===== config.mk =====
export PLATFORM = asap7
export DESIGN_NAME = mult_share_arbiter_flat
export DESIGN_NICKNAME = d
export VERILOG_FILES = /design/src/rtl/mult_share_arbiter_pkg.sv /design/src/rtl/mult_share_arbiter_if.sv /design/src/rtl/mult_share_arbiter_rr_pick_4.sv /design/src/rtl/mult_share_arbiter.sv /design/src/flat_wrapper.sv
export SDC_FILE = /design/constraint.sdc
export NUM_CORES = 1
export LEC_CHECK = 0
export ABC_AREA = 1
export BUFFER_PORTS_ARGS = -buffer_cell BUFx2_ASAP7_75t_R
export CORE_MARGIN = 2
export CORE_UTILIZATION = 46
export CORNER = WC
export CTS_CLUSTER_SIZE = 20
export DETAILED_ROUTE_END_ITERATION = 6
export PLACE_DENSITY = 0.75
export SYNTH_ARGS = -nofsm -noshare
export SYNTH_HDL_FRONTEND = slang
export SYNTH_HIERARCHICAL = 1
export SYNTH_MINIMUM_KEEP_SIZE = 0
export SYNTH_SLANG_ARGS = --single-unit

===== constraint.sdc =====
# times in ps, capacitances in fF
create_clock -name clk -period 510 [get_ports clk]
set_input_delay 76.5 -clock clk [delete_from_list [all_inputs] [get_ports clk]]
set_output_delay 76.5 -clock clk [all_outputs]
set_load 5 [all_outputs]

===== src/rtl/mult_share_arbiter_pkg.sv =====
// Shared definitions for the mult_share_arbiter slice.
// Contents: requester count, id width, default WIDTH / TIMEOUT_CYC,
// FSM state encodings and an id-to-one-hot helper.
package mult_share_arbiter_pkg;

    localparam int unsigned NUM_REQ         = 4;
    localparam int unsigned ID_W            = 2;
    localparam int unsigned DEF_WIDTH       = 8;
    localparam int unsigned DEF_TIMEOUT_CYC = 64;

    // FSM state encodings
    localparam logic [1:0] IDLE  = 2'd0;
    localparam logic [1:0] ISSUE = 2'd1;
    localparam logic [1:0] WAIT  = 2'd2;
    localparam logic [1:0] RESP  = 2'd3;

    // Decode a requester index into a one-hot vector
    function automatic logic [NUM_REQ-1:0] id_to_onehot(input logic [ID_W-1:0] id);
        logic [NUM_REQ-1:0] oh;
        oh     = '0;
        oh[id] = 1'b1;
        return oh;
    endfunction

endpackage


===== src/rtl/mult_share_arbiter_if.sv =====
// Bus bundle between the requesters, the arbiter and the shared multiplier core.
// Requester side : req, a_in, b_in (in) / gnt, gnt_id, done, p_out, busy, err (out)
// Core side      : mul_start, mul_a, mul_b (out) / mul_done, mul_p (in)
// Modports: slave = arbiter view, master = requesters + core view.
interface mult_share_arbiter_if
    import mult_share_arbiter_pkg::*;
#(
    parameter int unsigned WIDTH = DEF_WIDTH
) ();

    logic [NUM_REQ-1:0]       req;
    logic [NUM_REQ*WIDTH-1:0] a_in;
    logic [NUM_REQ*WIDTH-1:0] b_in;
    logic [NUM_REQ-1:0]       gnt;
    logic [ID_W-1:0]          gnt_id;
    logic [NUM_REQ-1:0]       done;
    logic [2*WIDTH-1:0]       p_out;
    logic                     busy;
    logic                     err;
    logic                     mul_start;
    logic [WIDTH-1:0]         mul_a;
    logic [WIDTH-1:0]         mul_b;
    logic                     mul_done;
    logic [2*WIDTH-1:0]       mul_p;

    modport slave (
        input  req, a_in, b_in, mul_done, mul_p,
        output gnt, gnt_id, done, p_out, busy, err, mul_start, mul_a, mul_b
    );

    modport master (
        output req, a_in, b_in, mul_done, mul_p,
        input  gnt, gnt_id, done, p_out, busy, err, mul_start, mul_a, mul_b
    );

endinterface


===== src/rtl/mult_share_arbiter_rr_pick_4.sv =====
// Combinational round-robin picker for 4 requesters.
// Ports: req[3:0], last_id[1:0] in; pick_id[1:0], pick_valid out.
// Searches last_id+1, +2, +3, then last_id itself (mod 4).
module rr_pick_4
    import mult_share_arbiter_pkg::*;
(
    input  logic [NUM_REQ-1:0] req,
    input  logic [ID_W-1:0]    last_id,
    output logic [ID_W-1:0]    pick_id,
    output logic               pick_valid
);

    // Walk farthest-first so the nearest asserted requester is written last
    always_comb begin
        pick_id    = '0;
        pick_valid = 1'b0;
        for (int k = NUM_REQ; k >= 1; k--) begin
            if (req[ID_W'(last_id + ID_W'(k))]) begin
                pick_id    = ID_W'(last_id + ID_W'(k));
                pick_valid = 1'b1;
            end
        end
    end

endmodule


===== src/rtl/mult_share_arbiter.sv =====
// Round-robin arbiter/sequencer sharing one multi-cycle multiplier core
// among 4 requesters.
// Ports: clk, rst (async, active high), bus (mult_share_arbiter_if.slave).
// Optional macro MULT_SHARE_TIMEOUT_EN: abort WAIT after TIMEOUT_CYC cycles
// with p_out=0 and err pulsed alongside done; otherwise err is tied 0.
module mult_share_arbiter
    import mult_share_arbiter_pkg::*;
#(
    parameter int unsigned WIDTH       = DEF_WIDTH,
    parameter int unsigned TIMEOUT_CYC = DEF_TIMEOUT_CYC
) (
    input  logic                    clk,
    input  logic                    rst,
    mult_share_arbiter_if.slave     bus
);

    if (TIMEOUT_CYC == 0) begin : g_bad_timeout
        $error("TIMEOUT_CYC must be at least 1");
    end

    logic [1:0]         state_q, state_d;
    logic [ID_W-1:0]    last_id_q, last_id_d;
    logic [NUM_REQ-1:0] gnt_q, gnt_d;
    logic [ID_W-1:0]    gnt_id_q, gnt_id_d;
    logic [NUM_REQ-1:0] done_q, done_d;
    logic [2*WIDTH-1:0] p_out_q, p_out_d;
    logic               busy_q, busy_d;
    logic               mul_start_q, mul_start_d;
    logic [WIDTH-1:0]   mul_a_q, mul_a_d;
    logic [WIDTH-1:0]   mul_b_q, mul_b_d;

    logic [ID_W-1:0]    pick_id;
    logic               pick_valid;

`ifdef MULT_SHARE_TIMEOUT_EN
    localparam int unsigned CNT_W = $clog2(TIMEOUT_CYC + 1);
    logic [CNT_W-1:0]   cnt_q, cnt_d;
    logic               err_q, err_d;
`endif

    rr_pick_4 u_pick (
        .req        (bus.req),
        .last_id    (last_id_q),
        .pick_id    (pick_id),
        .pick_valid (pick_valid)
    );

    // State and output registers
    always_ff @(posedge clk or posedge rst) begin
        if (rst) begin
            state_q     <= IDLE;
            last_id_q   <= ID_W'(NUM_REQ - 1);
            gnt_q       <= '0;
            gnt_id_q    <= '0;
            done_q      <= '0;
            p_out_q     <= '0;
            busy_q      <= 1'b0;
            mul_start_q <= 1'b0;
            mul_a_q     <= '0;
            mul_b_q     <= '0;
`ifdef MULT_SHARE_TIMEOUT_EN
            cnt_q       <= '0;
            err_q       <= 1'b0;
`endif
        end else begin
            state_q     <= state_d;
            last_id_q   <= last_id_d;
            gnt_q       <= gnt_d;
            gnt_id_q    <= gnt_id_d;
            done_q      <= done_d;
            p_out_q     <= p_out_d;
            busy_q      <= busy_d;
            mul_start_q <= mul_start_d;
            mul_a_q     <= mul_a_d;
            mul_b_q     <= mul_b_d;
`ifdef MULT_SHARE_TIMEOUT_EN
            cnt_q       <= cnt_d;
            err_q       <= err_d;
`endif
        end
    end

    // Next state and next registered outputs
    always_comb begin
        state_d     = state_q;
        last_id_d   = last_id_q;
        gnt_d       = gnt_q;
        gnt_id_d    = gnt_id_q;
        done_d      = '0;
        p_out_d     = p_out_q;
        mul_start_d = 1'b0;
        mul_a_d     = mul_a_q;
        mul_b_d     = mul_b_q;
`ifdef MULT_SHARE_TIMEOUT_EN
        cnt_d       = cnt_q;
        err_d       = 1'b0;
`endif
        case (state_q)
            IDLE: begin
                if (pick_valid) begin
                    state_d     = ISSUE;
                    gnt_id_d    = pick_id;
                    gnt_d       = id_to_onehot(pick_id);
                    mul_a_d     = bus.a_in[pick_id*WIDTH +: WIDTH];
                    mul_b_d     = bus.b_in[pick_id*WIDTH +: WIDTH];
                    mul_start_d = 1'b1;
                end
            end
            ISSUE: begin
                state_d = WAIT;
`ifdef MULT_SHARE_TIMEOUT_EN
                cnt_d   = '0;
`endif
            end
            WAIT: begin
                // A core answer on the limit cycle takes precedence over timeout
                if (bus.mul_done) begin
                    state_d = RESP;
                    p_out_d = bus.mul_p;
                    done_d  = id_to_onehot(gnt_id_q);
                end
`ifdef MULT_SHARE_TIMEOUT_EN
                else if (cnt_q == CNT_W'(TIMEOUT_CYC - 1)) begin
                    state_d = RESP;
                    p_out_d = '0;
                    done_d  = id_to_onehot(gnt_id_q);
                    err_d   = 1'b1;
                end else begin
                    cnt_d = cnt_q + CNT_W'(1);
                end
`endif
            end
            RESP: begin
                state_d   = IDLE;
                last_id_d = gnt_id_q;
                gnt_d     = '0;
            end
            default: state_d = IDLE;
        endcase
        busy_d = (state_d != IDLE);
    end

    assign bus.gnt       = gnt_q;
    assign bus.gnt_id    = gnt_id_q;
    assign bus.done      = done_q;
    assign bus.p_out     = p_out_q;
    assign bus.busy      = busy_q;
    assign bus.mul_start = mul_start_q;
    assign bus.mul_a     = mul_a_q;
    assign bus.mul_b     = mul_b_q;
`ifdef MULT_SHARE_TIMEOUT_EN
    assign bus.err       = err_q;
`else
    assign bus.err       = 1'b0;
`endif

endmodule

===== src/flat_wrapper.sv =====
// flat-port wrapper written by rule: the top's interface ports become plain ports
module mult_share_arbiter_flat import mult_share_arbiter_pkg::*;
#(
    parameter int unsigned WIDTH       = DEF_WIDTH,
    parameter int unsigned TIMEOUT_CYC = DEF_TIMEOUT_CYC
)
  (clk, rst, bus_req, bus_a_in, bus_b_in, bus_mul_done, bus_mul_p, bus_gnt, bus_gnt_id, bus_done, bus_p_out, bus_busy, bus_err, bus_mul_start, bus_mul_a, bus_mul_b);
  mult_share_arbiter_if #(.WIDTH(WIDTH)) bus_i ();
  input  logic clk;
  input  logic rst;
  input wire logic [$bits(bus_i.req)-1:0] bus_req;
  input wire logic [$bits(bus_i.a_in)-1:0] bus_a_in;
  input wire logic [$bits(bus_i.b_in)-1:0] bus_b_in;
  input wire logic [$bits(bus_i.mul_done)-1:0] bus_mul_done;
  input wire logic [$bits(bus_i.mul_p)-1:0] bus_mul_p;
  output wire logic [$bits(bus_i.gnt)-1:0] bus_gnt;
  output wire logic [$bits(bus_i.gnt_id)-1:0] bus_gnt_id;
  output wire logic [$bits(bus_i.done)-1:0] bus_done;
  output wire logic [$bits(bus_i.p_out)-1:0] bus_p_out;
  output wire logic [$bits(bus_i.busy)-1:0] bus_busy;
  output wire logic [$bits(bus_i.err)-1:0] bus_err;
  output wire logic [$bits(bus_i.mul_start)-1:0] bus_mul_start;
  output wire logic [$bits(bus_i.mul_a)-1:0] bus_mul_a;
  output wire logic [$bits(bus_i.mul_b)-1:0] bus_mul_b;
  assign bus_i.req = bus_req;
  assign bus_i.a_in = bus_a_in;
  assign bus_i.b_in = bus_b_in;
  assign bus_i.mul_done = bus_mul_done;
  assign bus_i.mul_p = bus_mul_p;
  assign bus_gnt = bus_i.gnt;
  assign bus_gnt_id = bus_i.gnt_id;
  assign bus_done = bus_i.done;
  assign bus_p_out = bus_i.p_out;
  assign bus_busy = bus_i.busy;
  assign bus_err = bus_i.err;
  assign bus_mul_start = bus_i.mul_start;
  assign bus_mul_a = bus_i.mul_a;
  assign bus_mul_b = bus_i.mul_b;
  mult_share_arbiter #(.WIDTH(WIDTH), .TIMEOUT_CYC(TIMEOUT_CYC)) u_core (.clk(clk), .rst(rst), .bus(bus_i));
endmodule

# After elaboration in Yosys (flattened, before gate mapping)
# Cells that the tools add are included.
# word_totals
register_bits,48
in_bits,87
out_inout_bits,45
word_cells,64
# classes
addsub,3
n_lt_le_gt_ge,8
n_eq_ne,4
n_shift,2
n_mux,29
n_reduce_logical,8
# op_table
op,count
indexed part select 32 x 6 -> 8 bit,2
"less-than comparator 2 x 3 -> 1 bit, second input constant",6
2-to-1 mux 1 bit,12
2-to-1 mux 2 bit,6
2-to-1 mux 4 bit,3
binary-select mux 1 bit (select 2 bit),4
one-hot mux 2 bit (4 select lines),1
one-hot mux 4 bit (2 select lines),1
AND reduction 2 bit,3
"adder 2 bit, second input constant",2
demux 1 bit (select 2 bit),2
"equality test 2 bit, second input constant",2
">= comparator 2 x 1 -> 1 bit, second input constant",2
nonzero test 2 bit,2
"adder 2 x 1 -> 2 bit, second input constant",1
"equality test 2 x 1 -> 1 bit, second input constant",1
logical AND 1 bit,2
zero test 2 bit,1
"inequality test 2 x 1 -> 1 bit, second input constant",1

# Depth between registers and ports, before layout
# Gate-level depths: netlist of run 1.
# depth
depth_word,12
depth_mapped,16
depth_no_buf,13

# Cells and area by module
# Netlist of run 1, hierarchy kept.
# modules_own_cells
mod,n_inst,cells_each,area_each_um2,seq_area_each_um2
mult_share_arbiter,1,330,43.565,18.196
rr_pick_4,1,41,4.403,0.000

# Worst setup path after synthesis of run 1
# OpenSTA, ideal clock, no wires.
# synth_path
path_kind,reg2reg
start,register u_core.last_id_q[0]
end,register u_core.mul_a_q[0] (netlist: u_core/bus.mul_a[0])
setup_ps,37.6
t_arrival_ps,490.8
t_required_ps,472.4
setup_slack_ps,-18.4
stages_incl_launch_ff,15
path_buffers,3
synth_period_minus_slack_ps,528.4
path_cell_list,DFFASRHQNx1 -> INVx1 -> BUFx12f -> XOR2x1 -> OAI21x1 -> NAND2x2 -> AOI21x1 -> NAND2x1 -> NAND2x2 -> BUFx6f -> INVx4 -> BUFx6f -> AND3x1 -> NOR2x1 -> AOI21x1
# synth_via
elab_chain_cells,7
elab_cells_between_ends,21
cone_classes,3 x add/sub; 1 x shift; 16 x mux; 1 x reduce/logical
# synth_rtl
element,line,source
"start, declared",mult_share_arbiter.sv:22,"logic [ID_W-1:0] last_id_q, last_id_d;"
"start signal, assigned",mult_share_arbiter.sv:52,last_id_q <= ID_W'(NUM_REQ - 1);
"start signal, assigned",mult_share_arbiter.sv:67,last_id_q <= last_id_d;
adder 2 bit or binary-select mux 1 bit (select 2 bit) (tied branches),"mult_share_arbiter_rr_pick_4.sv:18, mult_share_arbiter_rr_pick_4.sv:19",
binary-select mux 1 bit (select 2 bit) or 2-to-1 mux 1 bit (tied branches),mult_share_arbiter_rr_pick_4.sv:18,if (req[ID_W'(last_id + ID_W'(k))]) begin
2-to-1 mux 1 bit (implied by the code) or 2-to-1 mux 2 bit (tied branches),mult_share_arbiter_rr_pick_4.sv:18,
2-to-1 mux 2 bit (2 in a row),mult_share_arbiter_rr_pick_4.sv:18,
2-to-1 mux 2 bit (*),mult_share_arbiter_rr_pick_4.sv:18,
named net u_core.pick_id[0],mult_share_arbiter.sv:32,logic [ID_W-1:0] pick_id;
indexed part select 32 x 6 -> 8 bit (*),mult_share_arbiter.sv:104,mul_a_d = bus.a_in[pick_id*WIDTH +: WIDTH];
"end signal, assigned",mult_share_arbiter.sv:74,mul_a_q <= mul_a_d;
"end, declared",mult_share_arbiter.sv:29,"logic [WIDTH-1:0] mul_a_q, mul_a_d;"
# The timed path passes the listed nets; every way through them passes the cells marked *. The select of a mux whose other input is x is not followed.
# A chain may end at the register's enable or synchronous reset.

# Worst setup path in the final report of run 1
# layout_path
start,register u_core.last_id_q[1]
end,register u_core.mul_b_q[2] (netlist: u_core/bus.mul_b[2])
# layout_via
elab_chain_cells,7
elab_cells_between_ends,21
cone_classes,3 x add/sub; 1 x shift; 16 x mux; 1 x reduce/logical
# layout_rtl
element,line,source
adder 2 bit or binary-select mux 1 bit (select 2 bit) (tied branches),mult_share_arbiter_rr_pick_4.sv:18,
binary-select mux 1 bit (select 2 bit) or 2-to-1 mux 1 bit (tied branches),mult_share_arbiter_rr_pick_4.sv:18,
2-to-1 mux 1 bit (implied by the code) or 2-to-1 mux 2 bit (tied branches),mult_share_arbiter_rr_pick_4.sv:18,
2-to-1 mux 2 bit (2 in a row),mult_share_arbiter_rr_pick_4.sv:18,
2-to-1 mux 2 bit (*),mult_share_arbiter_rr_pick_4.sv:18,
named net u_core.pick_id[0],mult_share_arbiter.sv:32,
indexed part select 32 x 6 -> 8 bit (*),mult_share_arbiter.sv:105,mul_b_d = bus.b_in[pick_id*WIDTH +: WIDTH];
"end signal, assigned",mult_share_arbiter.sv:75,mul_b_q <= mul_b_d;
"end, declared",mult_share_arbiter.sv:30,"logic [WIDTH-1:0] mul_b_q, mul_b_d;"
# Marked as above.

==> impl_metrics.toml, run 1 <==
[layout]
mostFrequentLayoutCells = "144 x BUFx2, 62 x NAND2x1, 60 x INVx1, 48 x DFFASRHQNx1, 48 x TIEHIx1"
stdcell_area_um2 = 64.1
area_growth_pct = 33.7
fin_cells = 641
layout.nets = 654
diodes = 0
layout_commonest_cell = "BUFx2"
drive_gt1_share_pct = 35.1

[route]
avgRoutedWirePerCell_um = 1.76
wl_m3_um = 483
via_count = 3641
vias_per_cell = 5.68
dr_wl_m4_um = 155
routed_wl_mm = 1.13
drt_iter0_drc = 54
firstDrtPassIters = 2
remaining_drc_errors = 0
antenna_left = 0
top_layer = "M5"
wl_m2_um = 400

[setup_path]
cp_top_family = "buffers and inverters"
crit_fanout = 5
r2r-end = "u_core/bus.mul_b[2]$_DFFE_PP0P_"
path_cells = "INVx1, XNOR2x2, OAI21x1, NAND2x1, AOI21x1, NAND2x1, NAND2x2, BUFx6f, BUFx6f, NAND2x1, AOI21x1, NOR2x1, AOI21x1"
critPathKind = "reg -> reg"
cp_slowest_cell = "DFFASRHQNx1"
crit_arrival_ps = 588
required_ps = 566
start_kind = "register"
cp-end-kind = "register"
reg2regPathDepth = 13
r2r_start = "u_core/last_id_q[1]$_DFFE_PP1P_"
cp_slowest_stage_delay_ps = 115
path_buf_inv = 3
startpoint = "u_core/last_id_q[1]$_DFFE_PP1P_"
reg2reg_slack_ps = -22

[place]
port_buffers = 130
dpl_cell_area_um2 = 60.9
dpl.hpwl_um = 926
dp.cells = 621
place_congestion = 0.563

[timing]
min_period_over_period_pct = 104
worst_slack_ps = -21.7
max_freq_ghz = 1.88
slew_headroom_pct = 43.3
clock_skew_ps = 11.9
setup_viol_count_final = 18
rsz0062_at_grt = "true"
worstMarginPinSlew_ps = 182
setup_tns_ps = -274
period_needed_ps = 532
hold_ws_ps = 9.42
finalHoldViolations = 0
slew_violations = 0

[logic_synthesis]
synthDistinctLibCells = 28
syn_area_um2 = 48.0
post_synth.cell_area_avg_um2 = 0.129
ys_seq_area_share_pct = 37.9
synth_cells = 371
yosys_warnings = 34
synth_seq_cells = 48

[cts]
clk_path_buf_depth = 2
cts_made_buffers = 5
clk_latency_ps = 87
cts_tree = "built"
cts-root-buf = "BUFx2"
cts_max_level = 2
clk_pin_slew_ps = 70
clock_sinks = 48

[global_routing]
grt_pass1_vias = 3413
grt_overflow = 0
grt_pass1_wl_mm = 1.72
track_usage_pct = 6.60
grt_max_degree = 37

[outcome]
violations = "negative setup slack"
status = "finished, violations left"

[floorplanning]
dieArea_um2 = 202
die_x_um = 14.2
core_region_area_um2 = 101
io_pins = 132
start_util_pct = 47.3
num_rows = 37
fp.dieH_um = 14.2

[min_path]
hold_start = "bus_b_in[1]"
hold_end = "u_core/bus.mul_b[1]$_DFFE_PP0P_"
hold_class = "in -> reg"
hold_depth = 3

[job]
maxCapViolCount = 0
metal layers:
layer,track usage (%),vias up
M3,11.4,235
M6,0,0
M7,0,-
M2,13.6,1864
M4,4.07,68
M5,3.80,0
M1,-,1474
synth_stat cells:
library cell	instances	area, um2
BUFx12f	3	0.787
NAND2x2	4	0.583
TIEHIx1	1	0.0437
DFFASRHQNx1	48	18.2
OAI21x1	32	3.73
NOR2x1	44	3.85
NOR2x2	1	0.146
BUFx3	9	0.787
AND2x4	3	0.437
NAND2x1	72	6.30
INVx1	61	2.67
AND2x2	7	0.612
INVx2	1	0.0583
AO21x1	7	0.612
TIELOx1	1	0.0437
NAND3x1	3	0.481
INVx4	1	0.0875
XNOR2x2	1	0.160
NOR3x1	2	0.321
INVx5	1	0.102
OR4x1	2	0.204
AOI21x1	45	5.25
BUFx6f	7	1.02
AOI22x1	1	0.146
AND3x1	11	0.962
XOR2x1	1	0.175
AO22x1	1	0.131
BUFx2	1	0.0729
per-stage QoR:
step	setup WS (ps)	util (%)
after floorplan	0.118	-
final	-21.7	63.2
after global routing	-41.0	63.2
after CTS	-22.3	61.1
after global placement	-28.6	60.1
after detailed placement	-40.5	60.1
logic make-up after synthesis:
logic type	synth area share, %
and+or+nand+nor	29.0
AOI/OAI and AO/OA	20.6
buffers and inverters	11.6
DFF	37.9
xor gates and xnor gates	0.699
other	0.182
state kept, by name, indices dropped and copies added, names as in the netlist:
register / cells
u_core/bus.p_out: 16
u_core/state_q: 2
u_core/bus.gnt: 4
u_core/last_id_q: 2
u_core/bus.done: 4
u_core/bus.gnt_id: 2
u_core/bus.mul_start: 1
u_core/bus.mul_b: 8
u_core/bus.busy: 1
u_core/bus.mul_a: 8
worst min-delay path: cells and delay by family:
kind,cells,cell delay [ps]
AO/OA/AOI/OAI,2,31
buffers and inverters,1,25
worst max-delay path by stage:
stage	end	slack (ps)	depth (start not counted)
2_1_floorplan	u_core/bus.mul_a[1]$_DFFE_PP0P_	0.1	14
3_3_place_gp	u_core/bus.mul_b[6]$_DFFE_PP0P_	-29	11
3_5_place_dp	u_core/bus.mul_b[6]$_DFFE_PP0P_	-40	11
4_1_cts	u_core/bus.mul_a[5]$_DFFE_PP0P_	-22	11
5_1_grt	u_core/bus.mul_b[2]$_DFFE_PP0P_	-41	13
6_report	u_core/bus.mul_b[2]$_DFFE_PP0P_	-22	13
cell type report:
| class | instances | area (um2) |
|---|---|---|
| fillers | 584 | 37.3 |
| clock buffers | 6 | 0.569 |
| tie cells | 49 | 2.14 |
| repair buffers | 160 | 13.0 |
| inverters | 64 | 3.06 |
| multi-input cells | 237 | 24.7 |
| flip-flops and latches | 48 | 18.2 |
| well taps | 74 | 2.16 |
| clock inverters | 1 | 0.0875 |
| repair inverters | 2 | 0.190 |
what timing repair did:
| action | CTS | global route |
|---|---|---|
| pin swaps | 0 | 14 |
| setup buffers | 1 | 7 |
| setup endpoints to repair | 21 | 21 |
| hold buffers | 0 | 0 |
| gates cloned | 1 | 4 |
| gates resized for setup | 8 | 31 |
Power of run 1 is not shown: default switching activity piles up to over one toggle a cycle in this logic, so the estimate is an artifact.
==> inputs of run 2 (changes only) <==
--- a/config.mk
+++ b/config.mk
@@ -13,6 +13,7 @@
 export CTS_CLUSTER_SIZE = 20
 export DETAILED_ROUTE_END_ITERATION = 6
 export PLACE_DENSITY = 0.75
+export SETUP_SLACK_MARGIN = 50.0
 export SYNTH_ARGS = -nofsm -noshare
 export SYNTH_HDL_FRONTEND = slang
 export SYNTH_HIERARCHICAL = 1
==> impl_metrics.toml, run 2 (synthesis results as in run 1) <==
[outcome]
status = "finished, violations left"
violations = "negative setup slack"

[setup_path]
r2r_start = "u_core/last_id_q[0]$_DFFE_PP1P_"
cp_slowest_cell = "DFFASRHQNx1"
crit_arrival_ps = 595
reg2regPathDepth = 13
required_ps = 565
crit_fanout = 5
reg2reg_slack_ps = -30
start_kind = "register"
path_cells = "INVx3, XNOR2x2, OAI21x1, NAND2x1, AOI21x1, NAND2x1, NAND2x2, BUFx6f, BUFx12f, NAND2x1, AOI21x1, NOR2x1, AOI21x1"
cp-end-kind = "register"
cp_slowest_stage_delay_ps = 119
critPathKind = "reg -> reg"
r2r-end = "u_core/bus.mul_b[5]$_DFFE_PP0P_"

[timing]
max_freq_ghz = 1.85
clock_skew_ps = 11.3
setup_viol_count_final = 17
period_needed_ps = 540
worst_slack_ps = -29.7
slew_violations = 0
slew_headroom_pct = 34.5
rsz0062_at_grt = "true"
finalHoldViolations = 0
min_period_over_period_pct = 106
worstMarginPinSlew_ps = 210

[min_path]
hold_depth = 3
hold_end = "u_core/bus.mul_b[1]$_DFFE_PP0P_"
hold_start = "bus_b_in[1]"
hold_class = "in -> reg"

[cts]
clock_sinks = 48
cts-root-buf = "BUFx2"
cts_max_level = 2
clk_path_buf_depth = 2
cts_made_buffers = 5
cts_tree = "built"
cts_hold_buffers = 0
clk_latency_ps = 85
clk_pin_slew_ps = 66

[global_routing]
track_usage_pct = 6.88
grt_pass1_wl_mm = 1.78
grt_max_degree = 37
use_m3_pct = 12.5
grt.busiest_layer = "M2"
use_m4_pct = 3.89
grt_overflow = 0
m2_usage_pct = 14.4
grt_pass1_vias = 3525

[place]
pre_cts_ws_ps = -41.1
dpl.hpwl_um = 930
port_buffers = 130
place_congestion = 0.566

[layout]
utilization_pct = 64.8
largest_reg_flops = 16
mostFrequentLayoutCells = "148 x BUFx2, 68 x NAND2x1, 57 x INVx1, 48 x DFFASRHQNx1, 48 x TIEHIx1"
layout.nets = 662
area_growth_pct = 36.9
drive_gt1_share_pct = 36.5
diodes = 0
layout_commonest_cell = "BUFx2"

[route]
avgRoutedWirePerCell_um = 1.82
via_count = 3648
vias_per_cell = 5.62
firstDrtPassIters = 4
routed_wl_mm = 1.18
remaining_drc_errors = 0
antenna_left = 0
drt_iter0_drc = 71

[floorplanning]
die_x_um = 14.2
dieArea_um2 = 202
start_util_pct = 47.3
core_region_area_um2 = 101
fp.dieH_um = 14.2
io_pins = 132
num_rows = 37

[job]
maxCapViolCount = 0
[run 2: worst max-delay path: cells and delay by family (launching register included)]
kind	cells	cell delay, ps
AO/OA/AOI/OAI	4	82
flip-flops	1	119
buffers and inverters	3	120
XOR/XNOR	1	71
AND/OR/NAND/NOR	5	112
[run 2: final cells by class]
class	instances	area, um2
tie cells	49	2.14
repair buffers	167	14.3
inverters	64	3.05
fillers	585	35.7
clock buffers	7	0.642
multi-input cells	237	24.8
well taps	74	2.16
repair inverters	3	0.365
flip-flops and latches	48	18.2
[run 2: metal layers]
layer	share of wire [%]	vias to the layer above	wire [um]
M1	-	1489	-
M3	44	212	521
M7	0	-	0
M4	13	60	149
M2	36	1887	430
M5	6.6	0	78
M6	0	0	0
[run 2: worst max-delay path by stage]
| stage | startpoint | to | slack (ps) | depth (start not counted) |
|---|---|---|---|---|
| 3_3_place_gp | u_core/last_id_q[0]$_DFFE_PP1P_ | u_core/bus.mul_a[3]$_DFFE_PP0P_ | -30 | 12 |
| 5_1_grt | u_core/last_id_q[0]$_DFFE_PP1P_ | u_core/bus.mul_a[5]$_DFFE_PP0P_ | -48 | 12 |
| 6_report | u_core/last_id_q[0]$_DFFE_PP1P_ | u_core/bus.mul_b[5]$_DFFE_PP0P_ | -30 | 13 |
| 3_5_place_dp | u_core/last_id_q[0]$_DFFE_PP1P_ | u_core/bus.mul_b[0]$_DFFE_PP0P_ | -41 | 12 |
| 2_1_floorplan | u_core/last_id_q[0]$_DFFE_PP1P_ | u_core/bus.mul_a[0]$_DFFE_PP0P_ | 0.4 | 14 |
| 4_1_cts | u_core/last_id_q[0]$_DFFE_PP1P_ | u_core/bus.mul_a[5]$_DFFE_PP0P_ | -25 | 12 |
[run 2: what timing repair did]
item                       in CTS  in global routing
gates cloned                    6                  2
hold endpoints to repair        0                  0
setup endpoints to repair      23                 24
setup buffers                  10                  4
resized for setup              28                 17
pin swaps                       6                 11
[run 2: through the flow]
stage / hold slack, ps / cell area, um2 / instances / TNS [ps]
2_1_floorplan: 79.2 / 50.4 / 418 / 0
3_3_place_gp: 81.3 / 61.1 / 620 / -440
3_5_place_dp: 82.0 / 61.1 / 620 / -625
4_1_cts: 11.5 / 64.5 / 643 / -342
5_1_grt: 7.52 / 65.7 / 649 / -777
6_report: 15.3 / 65.7 / 649 / -401
Power of run 2 is left out for the same reason.
==> inputs of run 3 (changes only) <==
--- a/config.mk
+++ b/config.mk
@@ -13,7 +13,9 @@
 export CTS_CLUSTER_SIZE = 20
 export DETAILED_ROUTE_END_ITERATION = 6
 export PLACE_DENSITY = 0.75
+export REMOVE_ABC_BUFFERS = 1
 export SETUP_SLACK_MARGIN = 50.0
+export SKIP_CTS_REPAIR_TIMING = 1
 export SYNTH_ARGS = -nofsm -noshare
 export SYNTH_HDL_FRONTEND = slang
 export SYNTH_HIERARCHICAL = 1
==> impl_metrics.toml, run 3 (synthesis results as in run 1) <==
[place]
pre_cts_ws_ps = -20.5
dpl.hpwl_um = 932
port_buffers = 130
place_congestion = 0.578

[timing]
slew_headroom_pct = 45.4
rsz0062_at_grt = "true"
min_period_over_period_pct = 106
worst_slack_ps = -30.0
max_freq_ghz = 1.85
finalHoldViolations = 0
setup_viol_count_final = 19
slew_violations = 0
clock_skew_ps = 10.7
period_needed_ps = 540
worstMarginPinSlew_ps = 175

[setup_path]
crit_arrival_ps = 597
cp-end-kind = "register"
reg2regPathDepth = 14
critPathKind = "reg -> reg"
r2r_start = "u_core/last_id_q[0]$_DFFE_PP1P_"
required_ps = 567
start_kind = "register"
r2r-end = "u_core/bus.mul_b[2]$_DFFE_PP0P_"
reg2reg_slack_ps = -30
crit_fanout = 10

[route]
antenna_left = 0
drt_iter0_drc = 62
via_count = 3685
vias_per_cell = 5.64
avgRoutedWirePerCell_um = 1.78
firstDrtPassIters = 4
routed_wl_mm = 1.16
remaining_drc_errors = 0

[floorplanning]
io_pins = 132
core_region_area_um2 = 101
start_util_pct = 47.3
dieArea_um2 = 202
die_x_um = 14.2
fp.dieH_um = 14.2
num_rows = 37

[min_path]
hold_class = "in -> reg"
hold_depth = 3
hold_start = "bus_b_in[1]"
hold_end = "u_core/bus.mul_b[1]$_DFFE_PP0P_"

[cts]
clock_sinks = 48
clk_path_buf_depth = 2
cts_tree = "built"
cts-root-buf = "BUFx2"
clk_latency_ps = 86
clk_pin_slew_ps = 71
cts_made_buffers = 5
cts_max_level = 2

[layout]
mostFrequentLayoutCells = "149 x BUFx2, 71 x NAND2x1, 58 x INVx1, 48 x DFFASRHQNx1, 48 x TIEHIx1"
area_growth_pct = 35.4
layout.nets = 665
largest_reg_flops = 16
drive_gt1_share_pct = 35.2
diodes = 0
layout_commonest_cell = "BUFx2"

[global_routing]
grt_pass1_vias = 3498
grt_pass1_wl_mm = 1.73
track_usage_pct = 6.60
grt_overflow = 0
grt_max_degree = 38

[outcome]
status = "finished, violations left"
violations = "negative setup slack"

[job]
maxCapViolCount = 0
[run 3: cell type report]
class,instances,area [um2]
clock buffers,6,0.569
clock inverters,2,0.160
fillers,595,36.5
inverters,64,3.02
multi-input cells,238,24.4
flip-flops and latches,48,18.2
well taps,74,2.16
tie cells,49,2.14
repair buffers,171,14.2
repair inverters,1,0.117
[run 3: how the worst max path moves through the flow]
stage / startpoint / to / cells past startpoint
3_3_place_gp: u_core/last_id_q[0]$_DFFE_PP1P_ / u_core/bus.mul_a[2]$_DFFE_PP0P_ / 14
3_5_place_dp: u_core/last_id_q[0]$_DFFE_PP1P_ / u_core/bus.mul_a[0]$_DFFE_PP0P_ / 13
2_1_floorplan: u_core/last_id_q[0]$_DFFE_PP1P_ / u_core/bus.mul_a[1]$_DFFE_PP0P_ / 11
5_1_grt: u_core/last_id_q[0]$_DFFE_PP1P_ / u_core/bus.mul_a[4]$_DFFE_PP0P_ / 14
6_report: u_core/last_id_q[0]$_DFFE_PP1P_ / u_core/bus.mul_b[2]$_DFFE_PP0P_ / 14
4_1_cts: u_core/last_id_q[0]$_DFFE_PP1P_ / u_core/bus.mul_a[0]$_DFFE_PP0P_ / 13
[run 3: routing by layer]
| layer | vias up | GRT usage, % | wire length [um] |
|---|---|---|---|
| M7 | - | 0 | 0 |
| M6 | 0 | 0 | 0 |
| M5 | 0 | 2.11 | 64 |
| M4 | 63 | 5.44 | 190 |
| M3 | 240 | 11.9 | 518 |
| M2 | 1883 | 13.3 | 387 |
| M1 | 1499 | - | - |
[run 3: through the flow]
step / TNS, ps / cells / hold slack (ps) / cell area [um2] / util [%]
finish: -476 / 653 / 7.48 / 64.9 / 64.0
global placement: -116 / 625 / 80.9 / 61.3 / 60.5
floorplan: -4696 / 398 / 79.4 / 47.4 / -
CTS: -459 / 633 / 6.11 / 62.1 / 61.2
detailed placement: -287 / 625 / 81.9 / 61.3 / 60.5
global route: -864 / 653 / 1.97 / 64.9 / 64.0
[run 3: critical path, stage by stage (launching register included)]
cell	delay, ps
DFFASRHQNx1	113
INVx2	22
BUFx6f	34
XNOR2x2	65
OAI21x1	24
NAND2x1	22
AOI21x1	25
NAND2x1	27
NAND2x2	34
BUFx6f	37
BUFx12f	28
NAND2x1	17
AOI21x1	20
NOR2x1	23
AOI21x1	19
Power of run 3 is left out for the same reason.
